`src/rtl/coef_serializer.sv`:
```
// Parallel NCHAN-entry complex vector to AXI-stream frame serializer with shadow/active buffering.
// Define COEF_SER_ASCEND_EN for ascending beat order (idx 0..NCHAN-1); default is descending.
module coef_serializer #(
  parameter int NCHAN = 32,
  parameter int DW    = 16,
  parameter int IDXW  = 5,
  parameter int CW    = 8
) (
  input  logic                       clk,
  input  logic                       aresetn,
  input  logic                       load,
  input  logic [NCHAN-1:0][DW-1:0]   din_real,
  input  logic [NCHAN-1:0][DW-1:0]   din_imag,
  output logic                       load_ready,
  output logic [2*DW-1:0]            m_axis_tdata,
  output logic [IDXW-1:0]            m_axis_tuser,
  output logic                       m_axis_tvalid,
  input  logic                       m_axis_tready,
  output logic                       m_axis_tlast,
  output logic                       overrun,
  output logic [CW-1:0]              drop_count,
  output logic                       frame_done
);

  localparam logic [0:0] IDLE = 1'b0;
  localparam logic [0:0] SEND = 1'b1;

`ifdef COEF_SER_ASCEND_EN
  localparam logic [IDXW-1:0] FIRST_IDX = '0;
  localparam logic [IDXW-1:0] LAST_IDX  = IDXW'(NCHAN-1);
`else
  localparam logic [IDXW-1:0] FIRST_IDX = IDXW'(NCHAN-1);
  localparam logic [IDXW-1:0] LAST_IDX  = '0;
`endif

  logic [0:0]                 state;
  logic                       shadow_full;
  logic [NCHAN-1:0][DW-1:0]   shadow_real;
  logic [NCHAN-1:0][DW-1:0]   shadow_imag;
  logic [NCHAN-1:0][DW-1:0]   active_real;
  logic [NCHAN-1:0][DW-1:0]   active_imag;
  logic [IDXW-1:0]            idx;

  logic                       handshake;
  logic                       last_beat;
  logic                       start;
  logic                       send_nxt;
  logic                       load_acc;
  logic [IDXW-1:0]            step_idx;
  logic [IDXW-1:0]            idx_nxt;

  assign load_ready    = ~shadow_full;
  assign m_axis_tvalid = (state == SEND);
  assign m_axis_tuser  = idx;

  // A frame starts from idle or directly on the last beat, so frames chain without bubbles.
  always_comb begin
    handshake = (state == SEND) & m_axis_tready;
    last_beat = handshake & (idx == LAST_IDX);
    start     = shadow_full & ((state == IDLE) | last_beat);
    send_nxt  = start | ((state == SEND) & ~last_beat);
    load_acc  = load & ~shadow_full;
`ifdef COEF_SER_ASCEND_EN
    step_idx  = idx + 1'b1;
`else
    step_idx  = idx - 1'b1;
`endif
    if (start)
      idx_nxt = FIRST_IDX;
    else if (handshake)
      idx_nxt = step_idx;
    else
      idx_nxt = idx;
  end

  always_ff @(posedge clk or negedge aresetn) begin
    if (!aresetn) begin
      shadow_real <= '0;
      shadow_imag <= '0;
      active_real <= '0;
      active_imag <= '0;
    end else begin
      if (load_acc) begin
        shadow_real <= din_real;
        shadow_imag <= din_imag;
      end
      if (start) begin
        active_real <= shadow_real;
        active_imag <= shadow_imag;
      end
    end
  end

  // Output data is registered from the next index so it always matches tuser.
  always_ff @(posedge clk or negedge aresetn) begin
    if (!aresetn) begin
      state        <= IDLE;
      shadow_full  <= 1'b0;
      idx          <= '0;
      m_axis_tdata <= '0;
      m_axis_tlast <= 1'b0;
      overrun      <= 1'b0;
      drop_count   <= '0;
      frame_done   <= 1'b0;
    end else begin
      state        <= send_nxt ? SEND : IDLE;
      idx          <= idx_nxt;
      m_axis_tlast <= send_nxt & (idx_nxt == LAST_IDX);
      if (start)
        m_axis_tdata <= {shadow_imag[FIRST_IDX], shadow_real[FIRST_IDX]};
      else
        m_axis_tdata <= {active_imag[idx_nxt], active_real[idx_nxt]};
      if (load_acc)
        shadow_full <= 1'b1;
      else if (start)
        shadow_full <= 1'b0;
      overrun    <= load & shadow_full;
      frame_done <= last_beat;
      if (load && shadow_full && (drop_count != {CW{1'b1}}))
        drop_count <= drop_count + 1'b1;
    end
  end

endmodule

```
`config.mk`:
```
export PLATFORM = ihp-sg13g2
export DESIGN_NAME = coef_serializer
export DESIGN_NICKNAME = d
export VERILOG_FILES = /design/src/rtl/coef_serializer.sv
export SDC_FILE = /design/constraint.sdc
export NUM_CORES = 2
export LEC_CHECK = 0
export BUFFER_PORTS_ARGS = -buffer_cell sg13g2_buf_2
export CAP_MARGIN = 10
export CORE_UTILIZATION = 34
export CTS_CLUSTER_DIAMETER = 120
export DETAILED_ROUTE_END_ITERATION = 10
export SYNTH_ARGS = -nofsm -noshare
export SYNTH_HDL_FRONTEND = slang
export SYNTH_SLANG_ARGS = --single-unit
export TNS_END_PERCENT = 10
```
`constraint.sdc`:
```
create_clock -name clk -period 2.2 [get_ports clk]
set_input_delay 0.44 -clock clk [delete_from_list [all_inputs] [get_ports clk]]
set_output_delay 0.44 -clock clk [all_outputs]
set_load 0.03 [all_outputs]
```
==> summary.md <==
| Metric | Value |
|---|---|
| Num CTS Buffers | `348` |
| Power Internal | `between 100 and 150 mW` |
| Crit path max fanout | `8` |
| Detailed Route WL | `around 480000 um` |
| DP Cell Count | `8022` |
| IO buf count | `1077` |
| Die Wd | `approximately 730 um` |
| Vias in the first global route | `65200` |
| Most frequent cell after synthesis | `mux2_1` |
| Well Taps | `0` |
| Power Dens Cells | `between 700 and 800 nW/um^2` |
| Main synth FF type | `dfrbpq_1` |
| Tmin final | `2.08 ns` |
| Vias per cell | `6.85` |
| Root Buffer Master | `buf_16` |
| Clk buf depth | `4` |
| Sw Share | `23.6%` |
| Crit. End Element | `register` |
| Critical Path RT | `2.53 ns` |
| Outcome | `finished with violations` |
| Max stage delay on crit path | `0.26 ns` |
| Data arrival, critical path | `2.40 ns` |
| Seq/Total Area, Yosys | `62.0%` |
| Synth area leaders | `dfrbpq_1 (62%), mux2_1 (24%), mux4_1 (3.4%)` |
| Detailed Route Iter0 Violations | `4205` |
| Worst-path cell chain | `buf_1 > nor2b_2 > a221oi_1 > nor2_2 > buf_1 > inv_8 > buf_16 > buf_2 > nand3_1 > nand3_1 > buf_8 > nand4_1 > a22oi_1` |
| # nets final | `about 10000` |
| Part of the power in combinational logic | `24.1%` |
| Post-synthesis instance area | `166000 sq um` |
| Detail Route Antenna Nets | `0` |
| Static Leakage | `19100 nW` |
| Pre-antenna DRT Iters | `5` |
| # Max-Cap Violations | `0` |
| RePlAce Congestion | `0.566` |
| Global route overflow | `0` |
| # setup viols final | `0` |
| Count of state elements after synthesis | `2098` |
| Failing checks | `max-fanout violations` |
| CTS tree | `done` |
| Initial antenna violation count | `46` |
| Clk sink count | `2098` |
| Cell taking the most area after synthesis | `dfrbpq_1` |
| Share of cells above drive strength 1 | `22.7%` |
| # rows | `184` |
| Die Ht | `733 um` |
| Total GRT Usage | `10.7%` |
| FILL cells | `between 20000 and 30000` |
| Netlist cell types | `36` |
| First-pass GRT wire length | `625000 um` |
| Final period util | `94.5%` |
| Dpl hpwl | `383000 um` |
| Slew margin rel. | `between 80% and 90%` |
| Final-report max-slew violation count | `0` |
| Max Freq | `481 MHz` |
| Critical path type | `reg -> reg` |
| Post-Route Skew | `0.0316 ns` |
| Clock Power Share | `approximately a quarter` |
| Setup crit start kind | `register` |
| Routed wire per std cell | `~52 um` |
| Final Hold Vio Count | `0` |
| P_sw | `38.3 mW` |
| Initial Util | `34.1%` |
| Most frequent cells after synthesis | `mux2_1 (2234), dfrbpq_1 (2098), nand2_1 (167)` |
| Setup_tns | `0 ns` |
| Register area | `just over 100000 sq um` |
| # DRC | `0` |
| Syn Nets | `roughly 7100` |
| Largest net degree at the start of global routing | `17` |
| RSZ-0062 raised after global routing | `yes` |
| Worst IR Drop VDD | `24.4 mV` |
| Vias | `62400` |
| Flop pwr share | `a little over half` |
| Share of the synthesized area in the top cell type | `just over 60%` |
| Cells after Synth | `6027` |
| Tightest Pin Transition | `0.416 ns` |
| Clock-pin slew on the worst setup and hold paths | `0.03 ns` |
| Syn avg cell area | `27.5 sq um` |
| Synth Warn # | `1` |
| Die area | `approximately 540000 sq um` |
| Multi-input gate area | `56400 sq um` |
| Worst skew pair latency | `approximately 0.47 ns` |
| Htree depth | `6` |
| Critical Path Slowest Stage Cell | `nand3_1` |
| # IOs | `1078` |
| Max-fanout violation count | `1` |
| Hold Path Class | `in -> reg` |
| Finished Layout Cells | `9108` |
| Synthesis-to-layout area growth | `28.6%` |
| Core ar. | `485000 sq um` |
## routing by layer
layer	global-route usage [%]	up-vias	routed length, um
Metal1	-	30100	-
Metal2	22.7	30300	220000
Metal3	19.7	1932	237000
Metal4	0.490	88	18300
Metal5	0.115	-	1710
## per-stage QoR
stage | area, sq um | util (%) | power [mW] | setup slack [ns] | hold slack [ns]
floorplan | 166000 | - | 104 | 0.330 | 0.262
global placement | 184000 | 38.0 | 123 | -0.356 | 0.279
detailed placement | 184000 | 38.0 | 123 | -0.885 | 0.278
CTS | 207000 | 42.6 | 162 | -0.0314 | 0.0000624
global route | 213000 | 43.9 | 168 | -0.0314 | -0.00973
finish | 213000 | 43.9 | 162 | 0.122 | 0.178
## worst paths after layout
| path | slack, ns | cells after the start | to | start |
|---|---|---|---|---|
| max | 0.12 | 13 | m_axis_tdata[29]$_DFF_PN0_ | m_axis_tuser[0]$_DFF_PN0_ |
| min | 0.18 | 2 | shadow_real[507]$_DFFE_PN0P_ | din_real[507] |
| max reg2reg | 0.12 | 13 | m_axis_tdata[29]$_DFF_PN0_ | m_axis_tuser[0]$_DFF_PN0_ |
| min reg2reg | 0.28 | 2 | active_real[319]$_DFFE_PN0P_ | shadow_real[319]$_DFFE_PN0P_ |
| max in group asynchronous | 0.97 | 6 | active_real[376]$_DFFE_PN0P_ | aresetn |
| min in group asynchronous | 0.28 | 1 | shadow_real[289]$_DFFE_PN0P_ | aresetn |
## flip-flops by register name, indices dropped and copies added, names as in the netlist
name and flops:
shadow_full 1, active_imag 512, active_real 512, frame_done 1, m_axis_tvalid 1, m_axis_tlast 1
overrun 1, shadow_real 512, shadow_imag 512, m_axis_tuser 5, m_axis_tdata 32, drop_count 8
## cells by family (layout without fill, tap and decap cells)
| logic type | count (synthesis) | in the layout | share of synthesized area [%] |
|---|---|---|---|
| muxes | 2383 | 2383 | 27.9 |
| DFF | 2098 | 2098 | 62.0 |
| and+or+nand+nor | 559 | 559 | 2.97 |
| buffers and inverters | 517 | 3586 | 3.99 |
| AOI/OAI and AO/OA | 458 | 458 | 3.05 |
| xor gates and xnor gates | 12 | 12 | 0.105 |
| other | 0 | 12 | 0 |
## cell usage in the layout, fill, tap and decap left out, types with 5 or more instances in the layout
cell type and n:
mux2_1 2233, dfrbpq_1 2094, buf_2 1331, buf_1 806
dlygate4sd3_1 667, buf_16 407, buf_8 197, nand2_1 166
a22oi_1 163, mux4_1 149, o21ai_1 126, buf_4 109
a221oi_1 99, nand3_1 96, nand2b_1 73, nor2_1 72
inv_1 65, a21oi_1 48, nand4_1 27, and2_1 27
a21o_1 21, or3_1 20, nor3_1 16, antennanp 12
nand3b_1 11, or2_1 10, nor4_1 10, xnor2_1 8
and3_1 6, or4_1 6, nor2b_1 5, and4_1 5
## cell type report
type,count,share of cell area [%]
inverter,60,0.160
clock inverter,9,0.0264
sequential,2098,48.2
timing repair buffer,3131,16.9
clock buffer,386,8.20
multi-input combinational,3412,26.5
antenna,12,0.0306
## power groups by stage
stage | sequential, mW | clock [mW] | combinational (mW)
global placement | 85.4 | 0 | 37.5
finish | 85.2 | 37.9 | 39.1
floorplan | 80.1 | 0 | 24.2
detailed placement | 85.5 | 0 | 37.9
global route | 86.5 | 39.2 | 41.8
CTS | 85.2 | 37.8 | 38.6
## worst max-delay path: cells and delay by family (launching register included)
kind | cells | cell delay [ns]
AO/OA/AOI/OAI | 2 | 0.31
buffers and inverters | 6 | 0.65
flip-flops | 1 | 0.24
AND/OR/NAND/NOR | 5 | 0.72
## timing repair
item / CTS / global route
setup buffers: 0 / 13
hold buffers: 292 / 375
hold endpoints to repair: 292 / 375
resized for setup: 19 / 18
setup endpoints to repair: 113 / 32
gates cloned: 0 / 0
pin swaps: 0 / 8
Note: power is estimated with default switching activity, not from simulation.
